The PDK used here is IHP SG13G2 with a modified .lib file: the timing, capacitance and power values were changed, while the .lef, .gds and wire RC files are unchanged. All results below are for the modified .lib, and differ from what the original PDK gives.

[config.mk]
export PLATFORM = ihp-sg13g2
export DESIGN_NAME = clkdiv
export DESIGN_NICKNAME = d
export VERILOG_FILES = /design/src/rtl/clkdiv_pkg.sv /design/src/rtl/clkdiv_stage.sv /design/src/rtl/clkdiv.sv
export SDC_FILE = /design/constraint.sdc
export NUM_CORES = 1
export LEC_CHECK = 0
export BUFFER_PORTS_ARGS = -buffer_cell sg13g2_buf_2
export CELL_PAD_IN_SITES_DETAIL_PLACEMENT = 2
export CELL_PAD_IN_SITES_GLOBAL_PLACEMENT = 2
export CORE_MARGIN = 20
export CORE_UTILIZATION = 40
export CTS_BUF_LIST = sg13g2_buf_4 sg13g2_buf_8
export CTS_CLUSTER_DIAMETER = 40
export DETAILED_ROUTE_END_ITERATION = 8
export LIB_FILES = /design/modified/sg13g2_stdcell_typ_1p20V_25C.lib
export PLACE_DENSITY_LB_ADDON = 0.15
export SYNTH_ARGS = -nofsm -noshare
export SYNTH_HDL_FRONTEND = slang
export SYNTH_SLANG_ARGS = --single-unit
[constraint.sdc]
create_clock -name clk -period 1.3 [get_ports clk]
set_input_delay 0.065 -clock clk [delete_from_list [all_inputs] [get_ports clk]]
set_output_delay 0.065 -clock clk [all_outputs]
set_load 0.02 [all_outputs]
[src/rtl/clkdiv_pkg.sv]
// clkdiv_pkg: shared divide-ratio defaults and duty-cycle helper
package clkdiv_pkg;

   localparam int MCLK_DIV_DEFAULT = 4;
   localparam int AUX_DIV_DEFAULT  = 50_000_000;

   // Number of high cycles per period; odd ratios get the extra cycle high
   function automatic int high_cycles(input int div);
      return (div + 1) / 2;
   endfunction

endpackage

[src/rtl/clkdiv_stage.sv]
// clkdiv_stage: one registered divide-by-DIV clock with ceil(DIV/2) high cycles
module clkdiv_stage
   import clkdiv_pkg::*;
#(
   parameter int DIV = 2
) (
   input  logic clk,
   input  logic rst,
   output logic out
);

   localparam int W = $clog2(DIV);
   localparam logic [W-1:0] H    = W'(high_cycles(DIV));
   localparam logic [W-1:0] LAST = W'(DIV - 1);

   if (DIV < 2) begin : g_bad_div
      $error("clkdiv_stage: DIV must be at least 2, got %0d", DIV);
   end

   // Power-up values match the reset values
   logic [W-1:0] cnt = '0;
   logic         q   = 1'b0;

   // Phase counter and output flop; output decoded from the pre-increment count
   always_ff @(posedge clk or posedge rst)
      if (rst) begin
         cnt <= '0;
         q   <= 1'b0;
      end else begin
         q   <= cnt < H;
         cnt <= cnt == LAST ? '0 : cnt + W'(1);
      end

   assign out = q;

endmodule

[src/rtl/clkdiv.sv]
// clkdiv: derives mclk and aux_clk from clk with two independent divider stages
module clkdiv
   import clkdiv_pkg::*;
#(
   parameter int MCLK_DIV = MCLK_DIV_DEFAULT,
   parameter int AUX_DIV  = AUX_DIV_DEFAULT
) (
   input  logic rst,
   input  logic clk,
   output logic mclk,
   output logic aux_clk
);

   // Both stages share clk and rst so they leave reset on the same edge
   clkdiv_stage #(.DIV(MCLK_DIV)) u_mclk (
      .clk (clk),
      .rst (rst),
      .out (mclk)
   );

   clkdiv_stage #(.DIV(AUX_DIV)) u_aux (
      .clk (clk),
      .rst (rst),
      .out (aux_clk)
   );

endmodule

[ihp-sg13g2_excerpts/config.mk]
# Some lines of ihp-sg13g2/config.mk
# The design's config.mk overrides what is set with ?=.
export DONT_USE_CELLS += \
sg13g2_lgcp_1 \
sg13g2_sighold \
sg13g2_slgcp_1 \
sg13g2_dfrbp_2
export CORE_MARGIN ?= 17.5
export PLACE_DENSITY ?= 0.65
export MIN_ROUTING_LAYER    ?= Metal2
export MAX_ROUTING_LAYER    ?= Metal5
[ihp-sg13g2_excerpts/tech.lef]
# Some lines of ihp-sg13g2/lef/sg13g2_tech.lef
LAYER Metal2
  TYPE ROUTING ;
  DIRECTION VERTICAL ;
  PITCH 0.48 ;
  WIDTH 0.20 ;
END Metal2
LAYER Metal3
  TYPE ROUTING ;
  DIRECTION HORIZONTAL ;
  PITCH 0.42 ;
  WIDTH 0.20 ;
END Metal3
LAYER Metal4
  TYPE ROUTING ;
  DIRECTION VERTICAL ;
  PITCH 0.48 ;
  WIDTH 0.20 ;
END Metal4
LAYER Metal5
  TYPE ROUTING ;
  DIRECTION HORIZONTAL ;
  PITCH 0.42 ;
  WIDTH 0.20 ;
END Metal5
# Some lines of ihp-sg13g2/lef/sg13g2_stdcell.lef
SITE CoreSite
  CLASS CORE ;
  SIZE 0.48 BY 3.78 ;
END CoreSite
[ihp-sg13g2_excerpts/setRC.tcl]
# Some lines of ihp-sg13g2/setRC.tcl
# kohm/um and pF/um, for estimates until the routed wires are extracted.
set_layer_rc -layer Metal2 -resistance 2.53519E-03 -capacitance 1.69121E-04
set_layer_rc -layer Metal3 -resistance 1.54329E-03 -capacitance 1.82832E-04
set_layer_rc -layer Metal4 -resistance 6.31424E-04 -capacitance 1.66454E-04
set_layer_rc -layer Metal5 -resistance 6.84051E-04 -capacitance 8.57431E-05
set_wire_rc -signal -resistance 2.07259E-03 -capacitance 1.73072E-04
set_wire_rc -clock -resistance 2.48603E-03 -capacitance 1.44812E-04
[ihp-sg13g2_excerpts/modified/cells.lib]
/* modified .lib: these are not the original PDK's values */
/* An excerpt, not the whole library; the values are the modified ones that the flow read. Cells:
   for some kinds of gate, the type with the most total area after synthesis of run 1. Some cells of
   the worst setup path after synthesis of run 1 are included. Delay tables are given for some arcs
   of that path, cut to the rows and columns near its slews and loads. Further tables are examples,
   with their first few index points only. Everything else is left out. */
/* /design/modified/sg13g2_stdcell_typ_1p20V_25C.lib (modified) */
library (sg13g2_stdcell_typ_1p20V_25C) {
  delay_model : table_lookup;
  capacitive_load_unit (1,pf);
  leakage_power_unit : "1pW";
  time_unit : "1ns";
  voltage_unit : "1V";
  nom_voltage : 1.2;
  power_lut_template (POWER_7x7ds1) {
    variable_1 : input_transition_time;
    variable_2 : total_output_net_capacitance;
  }
  lu_table_template (TIMING_DELAY_7x7ds1) {
    variable_1 : input_net_transition;
    variable_2 : total_output_net_capacitance;
  }
  power_lut_template (passive_POWER_7x1ds1) {
    variable_1 : input_transition_time;
  }
  cell (sg13g2_a21oi_2) {
    area : 14.5152;
    cell_leakage_power : 288.472;
    pin (Y) {
      direction : "output";
      function : "!((A1*A2)+B1)";
      timing () {
        related_pin : "A1";
        timing_sense : negative_unate;
        timing_type : combinational;
        cell_fall (TIMING_DELAY_7x7ds1) {
          index_1 ("0.0186, 0.0966");
          index_2 ("0.001, 0.0468, 0.078");
          values ( \
            "0.0332069, 0.122939, 0.181999", \
            "0.058626, 0.161607, 0.221092" \
          );
        }
      }
    }
    pin (A1) {
      direction : "input";
      capacitance : 0.005348;
    }
    pin (A2) {
      direction : "input";
      capacitance : 0.00559386;
    }
    pin (B1) {
      direction : "input";
      capacitance : 0.0051889;
    }
  }
  cell (sg13g2_and4_1) {
    area : 14.5152;
    cell_leakage_power : 109.374;
    pin (X) {
      direction : "output";
      function : "(A*B*C*D)";
      timing () {
        related_pin : "A";
        timing_sense : positive_unate;
        timing_type : combinational;
        cell_rise (TIMING_DELAY_7x7ds1) {
          index_1 ("0.0186, 0.0966, 0.174");
          index_2 ("0.001, 0.0234, 0.039");
          values ( \
            "0.114921, 0.198617, 0.24464", \
            "0.145299, 0.229687, 0.275629", \
            "0.170109, 0.255424, 0.301672" \
          );
        }
      }
    }
    pin (A) {
      direction : "input";
      capacitance : 0.00246456;
    }
    pin (B) {
      direction : "input";
      capacitance : 0.00259562;
    }
    pin (C) {
      direction : "input";
      capacitance : 0.00259084;
    }
    pin (D) {
      direction : "input";
      capacitance : 0.00259912;
    }
  }
  cell (sg13g2_buf_1) {
    area : 7.2576;
    cell_leakage_power : 75.0156;
    pin (X) {
      direction : "output";
      function : "A";
      timing () {
        related_pin : "A";
        timing_sense : positive_unate;
        timing_type : combinational;
        cell_rise (TIMING_DELAY_7x7ds1) {
          index_1 ("0.0186, 0.0966");
          index_2 ("0.001, 0.0234, 0.039");
          values ( \
            "0.0313116, 0.0726485, 0.100101", \
            "0.0522738, 0.0940136, 0.121511" \
          );
        }
      }
    }
    pin (A) {
      direction : "input";
      capacitance : 0.00285187;
    }
  }
  cell (sg13g2_dfrbpq_1) {
    area : 48.9888;
    cell_leakage_power : 326.73;
    pin (Q) {
      direction : "output";
      function : "IQ";
      timing () {
        related_pin : "CLK";
        timing_sense : non_unate;
        timing_type : rising_edge;
        cell_rise (TIMING_DELAY_7x7ds1) {
          index_1 ("0.0186, 0.0966, 0.174");
          index_2 ("0.001, 0.0234");
          values ( \
            "0.0844085, 0.11964", \
            "0.104697, 0.140239", \
            "0.118558, 0.154035" \
          );
        }
      }
    }
    pin (CLK) {
      direction : "input";
      capacitance : 0.00279738;
      internal_power () {
        rise_power (passive_POWER_7x1ds1) {
          index_1 ("0.0186, 0.0966");
          values ( \
            "0.0183377, 0.0176964" \
          );
        }
      }
    }
    pin (D) {
      direction : "input";
      capacitance : 0.00143382;
    }
    pin (RESET_B) {
      direction : "input";
      capacitance : 0.00513753;
    }
    ff (IQ,IQN) {
      clear : "RESET_B'";
      clocked_on : "CLK";
      next_state : "D";
    }
  }
  cell (sg13g2_inv_1) {
    area : 5.4432;
    cell_leakage_power : 52.9227;
    pin (Y) {
      direction : "output";
      function : "!(A)";
      timing () {
        related_pin : "A";
        timing_sense : negative_unate;
        timing_type : combinational;
        cell_rise (TIMING_DELAY_7x7ds1) {
          index_1 ("0.0186, 0.0966, 0.174");
          index_2 ("0.001, 0.0234, 0.039");
          values ( \
            "0.0146009, 0.0602768, 0.0909773", \
            "0.0282817, 0.0904391, 0.122363", \
            "0.0351161, 0.114331, 0.149978" \
          );
        }
      }
    }
    pin (A) {
      direction : "input";
      capacitance : 0.0028101;
    }
  }
  cell (sg13g2_nand3_1) {
    area : 9.072;
    pin (Y) {
      direction : "output";
      function : "!(A*B*C)";
      timing () {
        related_pin : "A";
        timing_sense : negative_unate;
        timing_type : combinational;
        cell_fall (TIMING_DELAY_7x7ds1) {
          index_1 ("0.0186, 0.0966, 0.174, 0.3294");
          index_2 ("0.001, 0.0234");
          values ( \
            "0.0382188, 0.156811", \
            "0.0603959, 0.18886", \
            "0.0745009, 0.219526", \
            "0.094087, 0.27075" \
          );
        }
      }
    }
    pin (A) {
      direction : "input";
      capacitance : 0.0038013;
    }
    pin (B) {
      direction : "input";
      capacitance : 0.00397253;
    }
    pin (C) {
      direction : "input";
      capacitance : 0.0039325;
    }
  }
  cell (sg13g2_nand4_1) {
    area : 10.8864;
    cell_leakage_power : 53.1116;
    pin (Y) {
      direction : "output";
      function : "!(A*B*C*D)";
      timing () {
        related_pin : "B";
        timing_sense : negative_unate;
        timing_type : combinational;
        cell_fall (TIMING_DELAY_7x7ds1) {
          index_1 ("0.0186, 0.0966");
          index_2 ("0.0234, 0.039, 0.0648");
          values ( \
            "0.216802, 0.323233, 0.499296", \
            "0.244666, 0.351618, 0.528341" \
          );
        }
      }
      internal_power () {
        related_pin : "D";
        rise_power (POWER_7x7ds1) {
          index_1 ("0.0186, 0.0966, 0.174");
          index_2 ("0.001, 0.0234, 0.039");
          values ( \
            "0.00274262, 0.00269856, 0.00269542", \
            "0.00250502, 0.0026008, 0.00254088", \
            "0.00253161, 0.0025354, 0.00256514" \
          );
        }
      }
    }
    pin (A) {
      direction : "input";
      capacitance : 0.00378976;
    }
    pin (B) {
      direction : "input";
      capacitance : 0.00397365;
    }
    pin (C) {
      direction : "input";
      capacitance : 0.00399837;
    }
    pin (D) {
      direction : "input";
      capacitance : 0.00395913;
    }
  }
  cell (sg13g2_nor2_1) {
    area : 7.2576;
    cell_leakage_power : 79.6066;
    pin (Y) {
      direction : "output";
      function : "!(A+B)";
    }
    pin (A) {
      direction : "input";
      capacitance : 0.00374004;
    }
    pin (B) {
      direction : "input";
      capacitance : 0.00359044;
    }
  }
  cell (sg13g2_nor4_2) {
    area : 21.7728;
    pin (Y) {
      direction : "output";
      function : "!(A+B+C+D)";
      timing () {
        related_pin : "B";
        timing_sense : negative_unate;
        timing_type : combinational;
        cell_rise (TIMING_DELAY_7x7ds1) {
          index_1 ("0.174, 0.3294");
          index_2 ("0.001, 0.0468");
          values ( \
            "0.103799, 0.300399", \
            "0.119724, 0.328585" \
          );
        }
      }
    }
    pin (A) {
      direction : "input";
      capacitance : 0.00708342;
    }
    pin (B) {
      direction : "input";
      capacitance : 0.00703211;
    }
    pin (C) {
      direction : "input";
      capacitance : 0.00697663;
    }
    pin (D) {
      direction : "input";
      capacitance : 0.00680678;
    }
  }
  cell (sg13g2_o21ai_1) {
    area : 9.072;
    cell_leakage_power : 74.7176;
    pin (Y) {
      direction : "output";
      function : "!((A1+A2)*B1)";
      timing () {
        related_pin : "A1";
        timing_sense : negative_unate;
        timing_type : combinational;
        cell_rise (TIMING_DELAY_7x7ds1) {
          index_1 ("0.0966, 0.174");
          index_2 ("0.001, 0.0234");
          values ( \
            "0.0724647, 0.194584", \
            "0.0865518, 0.215661" \
          );
        }
      }
    }
    pin (A1) {
      direction : "input";
      capacitance : 0.00428187;
    }
    pin (A2) {
      direction : "input";
      capacitance : 0.00424256;
    }
    pin (B1) {
      direction : "input";
      capacitance : 0.00407623;
    }
  }
  cell (sg13g2_or3_1) {
    area : 12.7008;
    cell_leakage_power : 93.8807;
    pin (X) {
      direction : "output";
      function : "(A+B+C)";
      timing () {
        related_pin : "A";
        timing_sense : positive_unate;
        timing_type : combinational;
        cell_rise (TIMING_DELAY_7x7ds1) {
          index_1 ("0.0186, 0.0966");
          index_2 ("0.001, 0.0234");
          values ( \
            "0.0367971, 0.0753523", \
            "0.0601019, 0.0988819" \
          );
        }
      }
    }
    pin (A) {
      direction : "input";
      capacitance : 0.00298336;
    }
    pin (B) {
      direction : "input";
      capacitance : 0.00290677;
    }
    pin (C) {
      direction : "input";
      capacitance : 0.00276354;
    }
  }
  cell (sg13g2_xor2_1) {
    area : 14.5152;
    cell_leakage_power : 170.032;
    pin (X) {
      direction : "output";
      function : "(A^B)";
      timing () {
        related_pin : "A";
        timing_sense : non_unate;
        timing_type : combinational;
        cell_rise (TIMING_DELAY_7x7ds1) {
          index_1 ("0.0186, 0.0966");
          index_2 ("0.001, 0.0234");
          values ( \
            "0.0364102, 0.118214", \
            "0.0541506, 0.138736" \
          );
        }
      }
      internal_power () {
        related_pin : "B";
        rise_power (POWER_7x7ds1) {
          index_1 ("0.0186, 0.0966");
          index_2 ("0.001, 0.0234");
          values ( \
            "0.0100933, 0.00949858", \
            "0.00910347, 0.00902462" \
          );
        }
      }
    }
    pin (A) {
      direction : "input";
      capacitance : 0.00568782;
    }
    pin (B) {
      direction : "input";
      capacitance : 0.00508425;
    }
  }
}
The following results are with the modified .lib, not the original.
# Use of the excerpt's cells after synthesis of run 1
# synth_cell_usage
lib_cell,n,area_um2
dfrbpq_1,30,1469.7
xor2_1,12,174.2
nand4_1,10,108.9
nor2_1,13,94.3
nand3_1,8,72.6
o21ai_1,5,45.4
and4_1,3,43.5
inv_1,7,38.1
or3_1,2,25.4
buf_1,3,21.8
nor4_2,1,21.8
a21oi_2,1,14.5
types not in the excerpt (12),42,435.5
all cells,137,2565.6

# Slew, load and delay along the worst setup path after synthesis of run 1
# No wires, ideal clock.
# synth_launch
path_type,reg2reg
launch_clock_arrival_ns,0.0000
# synth_path_arcs
lib_cell,arc,edges,input_slew_ns,fanout,output_load_pF,cell_delay_ns
dfrbpq_1,CLK->Q,rise->rise,0.0000,5,0.0201,0.1095
nand4_1,B->Y,rise->fall,0.0488,6,0.0261,0.2463
nor4_2,B->Y,fall->rise,0.2717,5,0.0203,0.1999
nand3_1,A->Y,rise->fall,0.1700,4,0.0137,0.1554
o21ai_1,A1->Y,fall->rise,0.1338,1,0.0053,0.1033
a21oi_2,A1->Y,rise->fall,0.0799,1,0.0014,0.0542
# synth_path_end
t_arrival_ns,0.8686
required_time_ns,1.2339
slack_ns,0.3653

The following results are with the modified .lib, not the original.
==> results of run 1 <==
## stage by stage
stage / std cells / total power, mW / area (um2) / setup WS (ns) / utilization
3_3_place_gp: 146 / 2.066 / 2636 / 0.3347 / 0.4377
2_1_floorplan: 137 / 2.060 / 2566 / 0.3653 / -
6_report: 157 / 2.524 / 2778 / 0.2845 / 0.4611
3_5_place_dp: 146 / 2.067 / 2636 / 0.2625 / 0.4377
5_1_grt: 157 / 2.578 / 2778 / 0.1708 / 0.4611
4_1_cts: 157 / 2.540 / 2778 / 0.2659 / 0.4611
## report_power, final
part | switching, mW | internal, mW
Clock | 0.228 | 0.243
Sequential | 0 | 2.04
Combinational | 0.0124 | 0.00260
## per-layer routing
layer	vias up	global-route usage	wire, um
Metal4	0	0	39
Metal3	8	0.06655	1778
Metal5	-	0	0
Metal2	466	0.1207	2383
Metal1	541	-	-
## worst max-delay path by stage
stage / to / cells past startpoint / start / slack [ns]
4_1_cts: u_aux.cnt[21]$_DFF_PP0_ / 5 / u_aux.cnt[2]$_DFF_PP0_ / 0.27
3_3_place_gp: u_aux.cnt[21]$_DFF_PP0_ / 5 / u_aux.cnt[1]$_DFF_PP0_ / 0.33
2_1_floorplan: u_aux.cnt[21]$_DFF_PP0_ / 5 / u_aux.cnt[1]$_DFF_PP0_ / 0.37
3_5_place_dp: u_aux.cnt[21]$_DFF_PP0_ / 5 / u_aux.cnt[1]$_DFF_PP0_ / 0.26
6_report: u_aux.cnt[21]$_DFF_PP0_ / 5 / u_aux.cnt[1]$_DFF_PP0_ / 0.28
5_1_grt: u_aux.cnt[21]$_DFF_PP0_ / 5 / u_aux.cnt[0]$_DFF_PP0_ / 0.17
## cells in the final DEF, fill, tap and decap left out, types with 5 or more instances in the layout
cell type / n
o21ai_1: 5
buf_1: 9
xnor2_1: 10
buf_4: 9
xor2_1: 12
inv_1: 9
nand3_1: 8
nor3_1: 7
nand2_1: 11
nor2_1: 13
dfrbpq_1: 30
nand4_1: 10
## critical path, cell delays in order (launching register included)
cell and delay (ns):
dfrbpq_1 0.12, nand4_1 0.21, nor4_2 0.23, nand3_1 0.21, o21ai_1 0.12, a21oi_2 0.06
## cell usage after synthesis (all sizes together)
cell	number	share of area
a21o	1	0.0050
nand4	10	0.042
nor2	13	0.037
or3	2	0.0099
nand2b	1	0.0035
nor4	4	0.021
or2	1	0.0042
nand2	11	0.031
nand3b	1	0.0050
buf	3	0.0085
a221oi	1	0.0057
nor3	7	0.025
inv	7	0.015
and2	2	0.0071
and4	3	0.017
xor2	12	0.068
nand3	8	0.028
o21ai	5	0.018
a21oi	2	0.0092
nor2b	3	0.011
dfrbpq	30	0.57
xnor2	10	0.057
## state kept, by name, indices dropped and copies added, names as in the netlist
register,flops
u_aux.out,1
u_mclk.out,1
u_mclk.cnt,2
u_aux.cnt,26
## kinds of logic after synthesis
group,Yosys count,synth area share
buffers and inverters,10,0.02334
and+or+nand+nor,66,0.2419
AOI/OAI and AO/OA,9,0.03748
DFF,30,0.5728
xor gates and xnor gates,22,0.1245
## final cells by class
cell class | count | area, um2
clock buffer | 9 | 130.6
clock inverter | 2 | 10.89
fill | 386 | 3246
inverter | 7 | 38.10
multi-input combinational | 97 | 1036
sequential | 30 | 1470
timing repair buffer | 12 | 92.53
==> results.toml, run 1 <==
[route]
drt_iter0_drc = 51
viasPerCell = 6.465
firstDrtPassIters = 4
drc = 0
drt-total-wl_mm = 4.201
route.vias.total = 1015
ant_nets = 0
post_drt_wl_per_cell_um = 26.76

[clock_tree]
cts_hold_buffers = 0
cts.repair.resized = 0
clock_path_buffers = 2
cts-root-buf = "buf_4"
clock_latency_ns = 0.14
cts_tree = "built"
path_clk_slew_ns = 0.02
htree_levels = 3
clock-sinks = 30
cts_buffers = 9
cts_setup_buffers = 0

[setup_path]
crit_path_max_fanout = 5
worstReg2RegStart = "u_aux.cnt[1]$_DFF_PP0_"
required_ns = 1.37
worstSetupPathType = "register to register"
arrival_ns = 1.09
ff2ff_setup_slack_ns = 0.28
rr_worst_depth = 5
startpoint_type = "register"
regToRegEndpoint = "u_aux.cnt[21]$_DFF_PP0_"
crit_path_end_kind = "register"

[placement]
hpwl_mm = 3.150
gp_congestion = 0.4531
port_buffers = 3

[timing]
hold_viol_final = 0
rsz0062_at_grt = "no"
setup-violations-final = 0
fin_crit_sh = 0.7812
drv_fanout = 0
fin_skew_ns = 0.003944
fin_crit_ns = 1.016
tns_ns = 0
max_freq_mhz = 984.7
whs_ns = 0.1072
worstMarginPinSlew_ns = 0.2203
slew_headroom = 0.9122
slew_violations = 0

[floorplanning]
tap_cells = 0
die_h_um = 120.1
core_area_um2 = 6024
start_util = 0.4259
io_pins = 4
placementRows = 20
die_x_um = 120.1
die-area_um2 = 14420

[global_route]
grt.overflow.total = 0
grt_pass1_wl_mm = 6.919
grt_max_degree = 9
grt_pass1_vias = 1124
track_usage = 0.04506
antenna_found_initial = 0

[logic_synthesis]
synth_seq_cells = 30
ys_seq_area_frac = 0.5728
netlist_area_um2 = 2566
ys_types = 24
avgSynthCellArea_um2 = 18.73
syn_inst = 137
ys_warn_count = 1
syn_nets = 139

[flow_run]
max_cap_violations = 0

[final_layout]
area_delta_synth_final_pct = 8.275
antenna_cells = 0
drive_gt1_frac = 0.09554
layout.nets = 159

[power]
powerDensity_nw_per_um2 = 908.8
power.leakage_nw = 161.2
ir_drop_v = 0.005914

[run_status]
status = "complete, no violations"

[min_path]
worstHoldPathType = "input port to async pin"
No activity file was read; power rests on OpenSTA's default activity.
==> inputs of run 2 (changes only) <==
ABC_AREA = 1   (was unset)
clock period = 1 ns   (was 1.3 ns; I/O delays follow)
The following results are with the modified .lib, not the original.
==> run 2 against run 1 <==
Compared with the run above: core utilization up 2.9 points; critical endpoint is now u_aux.cnt[19]$_DFF_PP0_; worst hold slack got worse by 0.033 ns; register-to-register slack lost 0.28 ns.
==> results.toml, run 2 <==
[run_status]
status = "complete, no violations"

[final_layout]
area_delta_synth_final_pct = 13.18
antenna_cells = 0
reg.largest.list = "u_aux.cnt x26, u_mclk.cnt x2"
fillers = 401
drive_gt1_frac = 0.1737
final_cells = 190
largest-register = "u_aux.cnt"
layout.nets = 192
layout_common_cells = "inv_1, dfrbpq_1, nor2_1"
largest_register_ffs = 26

[logic_synthesis]
ys_warn_count = 1
yosysTopAreaCellShare = 0.5533
syn_nets = 161
netlist_area_um2 = 2656
synth_seq_cells = 30
synthSimpleGateAreaFrac = 0.2616
synth_top_cell_by_area = "dfrbpq_1"
synth_common_cells = "dfrbpq_1, inv_1, nor2_1"
syn_inst = 159
synth-main-ff-cell = "dfrbpq_1"
synth_xor_area_frac = 0.08743
synth_comb_area_leader = "simple AND/OR/NAND/NOR gates"
ys_types = 22
ys_seq_area_frac = 0.5533
synth.most_common_cell = "dfrbpq_1"
synthTopCellsByArea = "dfrbpq_1, xnor2_1, inv_1"
synth_compound_area_frac = 0.03962
synth_mux_area_frac = 0
avgSynthCellArea_um2 = 16.71

[setup_path]
crit_family = "simple AND/OR/NAND/NOR gates"
ff2ff_setup_slack_ns = 0.009
path_cells = "nand2_2 > or4_2 > or4_2 > or4_2 > nor3_2 > nand3_1 > buf_2 > nor2b_1 > nor3_1"
endpoint = "u_aux.cnt[19]$_DFF_PP0_"
cpPeakStageDelay_ns = 0.14
crit_path_max_fanout = 4
worstSetupPathType = "register to register"
critPathMostFrequentCell = "or4_2"
regToRegEndpoint = "u_aux.cnt[19]$_DFF_PP0_"
crit_path_end_kind = "register"
required_ns = 1.07
rr_worst_depth = 9
critical_path_buf_inv_count = 1
critPathSlowestCell = "or4_2"
critical_path.startpoint = "u_aux.cnt[0]$_DFF_PP0_"
cp.depth = 9
arrival_ns = 1.06
worstReg2RegStart = "u_aux.cnt[0]$_DFF_PP0_"
startpoint_type = "register"

[clock_tree]
clock_latency_ns = 0.14
cts_tree = "built"
cts-root-buf = "buf_4"
clock_path_buffers = 2
clock-sinks = 30
cts_hold_buffers = 0
cts_buffers = 9
path_clk_slew_ns = 0.02
htree_levels = 3

[global_route]
grt.overflow.total = 0
grt_pass1_vias = 1308
grt_max_degree = 9
grt_pass1_wl_mm = 8.150
track_usage = 0.05207
antenna_found_initial = 0

[placement]
place_inst = 173
hpwl_mm = 3.785
gp_congestion = 0.4632
dp_slack_ns = -0.006182
port_buffers = 3

[timing]
slew_headroom = 0.9413
tns_ns = 0
worstMarginPinSlew_ns = 0.1473
fin_crit_ns = 0.9909
final.setup.worst_slack_ns = 0.009102
hold_viol_final = 0
drv_fanout = 0
slew_violations = 0
fin_crit_sh = 0.9909
fin_skew_ns = 0.003343
setup-violations-final = 0
max_freq_mhz = 1009

[floorplanning]
tap_cells = 0
die_h_um = 121.5
die_x_um = 121.5
die-area_um2 = 14760
start_util = 0.4331
placementRows = 20
core_area_um2 = 6133
io_pins = 4

[flow_run]
max_cap_violations = 0

[route]
metal3RoutedLength_mm = 2.210
route.vias.total = 1203
ant_nets = 0
viasPerCell = 6.332
metal4_length_um = 80
metal2_length_mm = 2.771
drc = 0
drt_iter0_drc = 42
drt-total-wl_mm = 5.062
post_drt_wl_per_cell_um = 26.64
firstDrtPassIters = 4

[power]
powerDensity_nw_per_um2 = 1096
comb_power_share = 0.006
ir_drop_v = 0.01561
pwr-share-seq = 0.806
p_clk_frac = 0.188
power.leakage_nw = 155.5
switchingPower_mw = 0.3205
switching_share = 0.09728
p_int_mw = 2.974

[min_path]
worstHoldPathType = "input port to async pin"
-- run 2: cell count changes in the layout (fill, tap and decap cells not counted), moves of 4 or more --
| cell | previous run | this run |
|---|---|---|
| inv_1 | 9 | 27 |
| xnor2_1 | 10 | 14 |
| xor2_1 | 12 | 2 |
| a21oi_1 | 1 | 7 |
| or4_2 | 0 | 4 |
| buf_1 | 9 | 14 |
-- run 2: area by class of cell --
| cell class | count | area [um2] | share of cell area |
|---|---|---|---|
| clock buffer | 9 | 130.6 | 0.04345 |
| inverter | 27 | 150.6 | 0.05009 |
| sequential | 30 | 1475 | 0.4906 |
| timing repair buffer | 21 | 179.6 | 0.05975 |
| clock inverter | 2 | 10.89 | 0.003621 |
| multi-input combinational | 101 | 1060 | 0.3524 |
-- run 2: how the worst min path moves through the flow --
stage	to	slack (ns)	cells after the start
after global placement	u_mclk.out$_DFF_PP0_	0.13	1
after floorplan	u_mclk.out$_DFF_PP0_	0.13	1
final	u_mclk.cnt[1]$_DFF_PP0_	0.07	2
after detailed placement	u_mclk.out$_DFF_PP0_	0.13	1
after global routing	u_mclk.cnt[1]$_DFF_PP0_	0.07	2
after CTS	u_mclk.cnt[1]$_DFF_PP0_	0.07	2
-- run 2: metrics by stage --
step	utilization	power (mW)	hold slack [ns]	cell area [um2]
after floorplan	-	2.678	0.1254	2656
after global placement	0.4509	2.687	0.1285	2765
after detailed placement	0.4509	2.688	0.1320	2765
after CTS	0.4746	3.313	0.07178	2910
after global routing	0.4902	3.376	0.07228	3006
final	0.4902	3.294	0.07460	3006
-- run 2: cell families after synthesis --
| logic type | Yosys count |
|---|---|
| simple gates | 74 |
| flops | 30 |
| buf+inv | 28 |
| xor+xnor | 16 |
| compound gates | 11 |
-- run 2: what timing repair did --
item,CTS,global route
pin swaps,0,4
gates resized for setup,1,12
setup buffers,0,6
setup endpoints to repair,1,5
-- run 2: power groups by stage --
| stage | registers (mW) | clock network (mW) | logic [mW] |
|---|---|---|---|
| after floorplan | 2.67 | 0 | 0.0114 |
| after global placement | 2.67 | 0 | 0.0199 |
| after detailed placement | 2.67 | 0 | 0.0210 |
| after CTS | 2.65 | 0.642 | 0.0209 |
| after global routing | 2.65 | 0.701 | 0.0231 |
| final | 2.65 | 0.620 | 0.0199 |
-- run 2: routing by layer --
layer   GRT usage  vias to the layer above  share of wire
Metal4          0                        0          0.016
Metal5          0                        -              0
Metal1          -                      612              -
Metal3    0.08294                       22           0.44
Metal2     0.1312                      569           0.55
==> inputs of run 3 (changes only) <==
clock period = 1.1 ns   (was 1 ns; I/O delays follow)
The following results are with the modified .lib, not the original.
==> run 3 against run 2 <==
Compared with the run above: via count is 3.2% lower; design area is 1.0% lower; clock power is 10% lower; routed wire length is 4.7% lower; clock-buffer cell count stayed put; die area stayed put; non-clock buffer count is 1 lower; sequential power is 9.1% lower; critical path type unchanged; largest power group unchanged.
==> results.toml, run 3 (same netlist as run 2, synthesis figures left out) <==
[final_layout]
final_cells = 189
layout.nets = 191
fin_area_um2 = 2976
antenna_cells = 0
largest_register_ffs = 26
fillers = 410
largest-register = "u_aux.cnt"
final_common_cell = "inv_1"
area_delta_synth_final_pct = 12.02
layout_common_cells = "inv_1, dfrbpq_1, nor2_1"
reg.largest.list = "u_aux.cnt x26, u_mclk.cnt x2"
drive_gt1_frac = 0.1534
multi_input_area_um2 = 1056
regArea_um2 = 1473

[floorplanning]
start_util = 0.4331
core_area_um2 = 6133
die-area_um2 = 14760
die_x_um = 121.5
die_h_um = 121.5
placementRows = 20
tap_cells = 0
io_pins = 4

[timing]
fin_crit_sh = 0.9664
hold_viol_final = 0
max_freq_mhz = 940.7
whs_ns = 0.09931
worstMarginPinSlew_ns = 0.1841
slew_violations = 0
fin_crit_ns = 1.063
slew_headroom = 0.9266
drv_fanout = 0
setup-violations-final = 0
fin_skew_ns = 0.002431
final.setup.worst_slack_ns = 0.03699
tns_ns = 0

[placement]
dp_slack_ns = 0.06966
place_inst = 167
place_area_um2 = 2722
gp_congestion = 0.4635
hpwl_mm = 3.496
port_buffers = 3

[run_status]
status = "complete, no violations"

[route]
firstDrtPassIters = 4
route.vias.total = 1164
drt-total-wl_mm = 4.826
drt_iter0_drc = 18
drc = 0
post_drt_wl_per_cell_um = 25.53
ant_nets = 0
viasPerCell = 6.159

[clock_tree]
htree_levels = 3
cts_hold_buffers = 0
path_clk_slew_ns = 0.02
clock_latency_ns = 0.13
clock_path_buffers = 2
cts_tree = "built"
cts-root-buf = "buf_4"
cts_buffers = 9
clock-sinks = 30

[power]
ir_drop_v = 0.008316
power.leakage_nw = 156.2
powerDensity_nw_per_um2 = 1004

[setup_path]
worstReg2RegStart = "u_aux.cnt[0]$_DFF_PP0_"
endpoint = "u_aux.cnt[19]$_DFF_PP0_"
worstSetupPathType = "register to register"
crit_path_end_kind = "register"
arrival_ns = 1.13
regToRegEndpoint = "u_aux.cnt[19]$_DFF_PP0_"
rr_worst_depth = 9
startpoint_type = "register"
critical_path.startpoint = "u_aux.cnt[0]$_DFF_PP0_"
required_ns = 1.16
ff2ff_setup_slack_ns = 0.04
crit_path_max_fanout = 5

[global_route]
grt_pass1_wl_mm = 7.624
track_usage = 0.04866
antenna_found_initial = 0
grt_pass1_vias = 1258
grt.overflow.total = 0
grt_max_degree = 9

[flow_run]
max_cap_violations = 0

[min_path]
worstHoldPathType = "input port to async pin"
[run 3: critical path, cell delays in order (launching register included)]
cell and delay, ns:
dfrbpq_2 0.11, nand2_2 0.05, or4_2 0.14, or4_2 0.16, or4_2 0.17, nor3_2 0.09, nand3_1 0.09, buf_2 0.07
nor2b_1 0.05, nor3_1 0.07
[run 3: cell type report]
| type | instances | share of cell area |
|---|---|---|
| inverter | 27 | 0.04939 |
| multi-input combinational | 101 | 0.3549 |
| timing repair buffer | 20 | 0.05305 |
| clock buffer | 9 | 0.04390 |
| clock inverter | 2 | 0.003659 |
| sequential | 30 | 0.4951 |
[run 3: how the worst min path moves through the flow]
| stage | startpoint | slack [ns] | end | cells after the start |
|---|---|---|---|---|
| global route | rst | 0.11 | u_aux.cnt[14]$_DFF_PP0_ | 2 |
| CTS | rst | 0.1 | u_aux.cnt[14]$_DFF_PP0_ | 2 |
| global placement | u_mclk.cnt[1]$_DFF_PP0_ | 0.13 | u_mclk.out$_DFF_PP0_ | 1 |
| detailed placement | u_mclk.cnt[1]$_DFF_PP0_ | 0.13 | u_mclk.out$_DFF_PP0_ | 1 |
| floorplan | u_mclk.cnt[1]$_DFF_PP0_ | 0.13 | u_mclk.out$_DFF_PP0_ | 1 |
| finish | rst | 0.1 | u_aux.cnt[14]$_DFF_PP0_ | 2 |
[run 3: power breakdown]
group | switching, mW | internal, mW
registers | 0 | 2.41
clock network | 0.270 | 0.287
logic | 0.0147 | 0.00344
total | 0.284 | 2.70
[run 3: per-layer routing]
| metal | routed length [um] | GRT usage |
|---|---|---|
| Metal5 | 0 | 0 |
| Metal4 | 100 | 0 |
| Metal3 | 2154 | 0.07872 |
| Metal2 | 2571 | 0.1210 |
[run 3: through the flow]
step             util  total power [mW]
4_1_cts        0.4669             3.003
3_3_place_gp   0.4438             2.443
3_5_place_dp   0.4438             2.443
2_1_floorplan       -             2.435
6_report       0.4852             2.987
5_1_grt        0.4852             3.046
[run 3: repair_timing]
action,CTS,global route
setup endpoints to repair,0,2
endpoints found under the hold margin,0,0
resized for setup,0,8
setup buffers,0,11
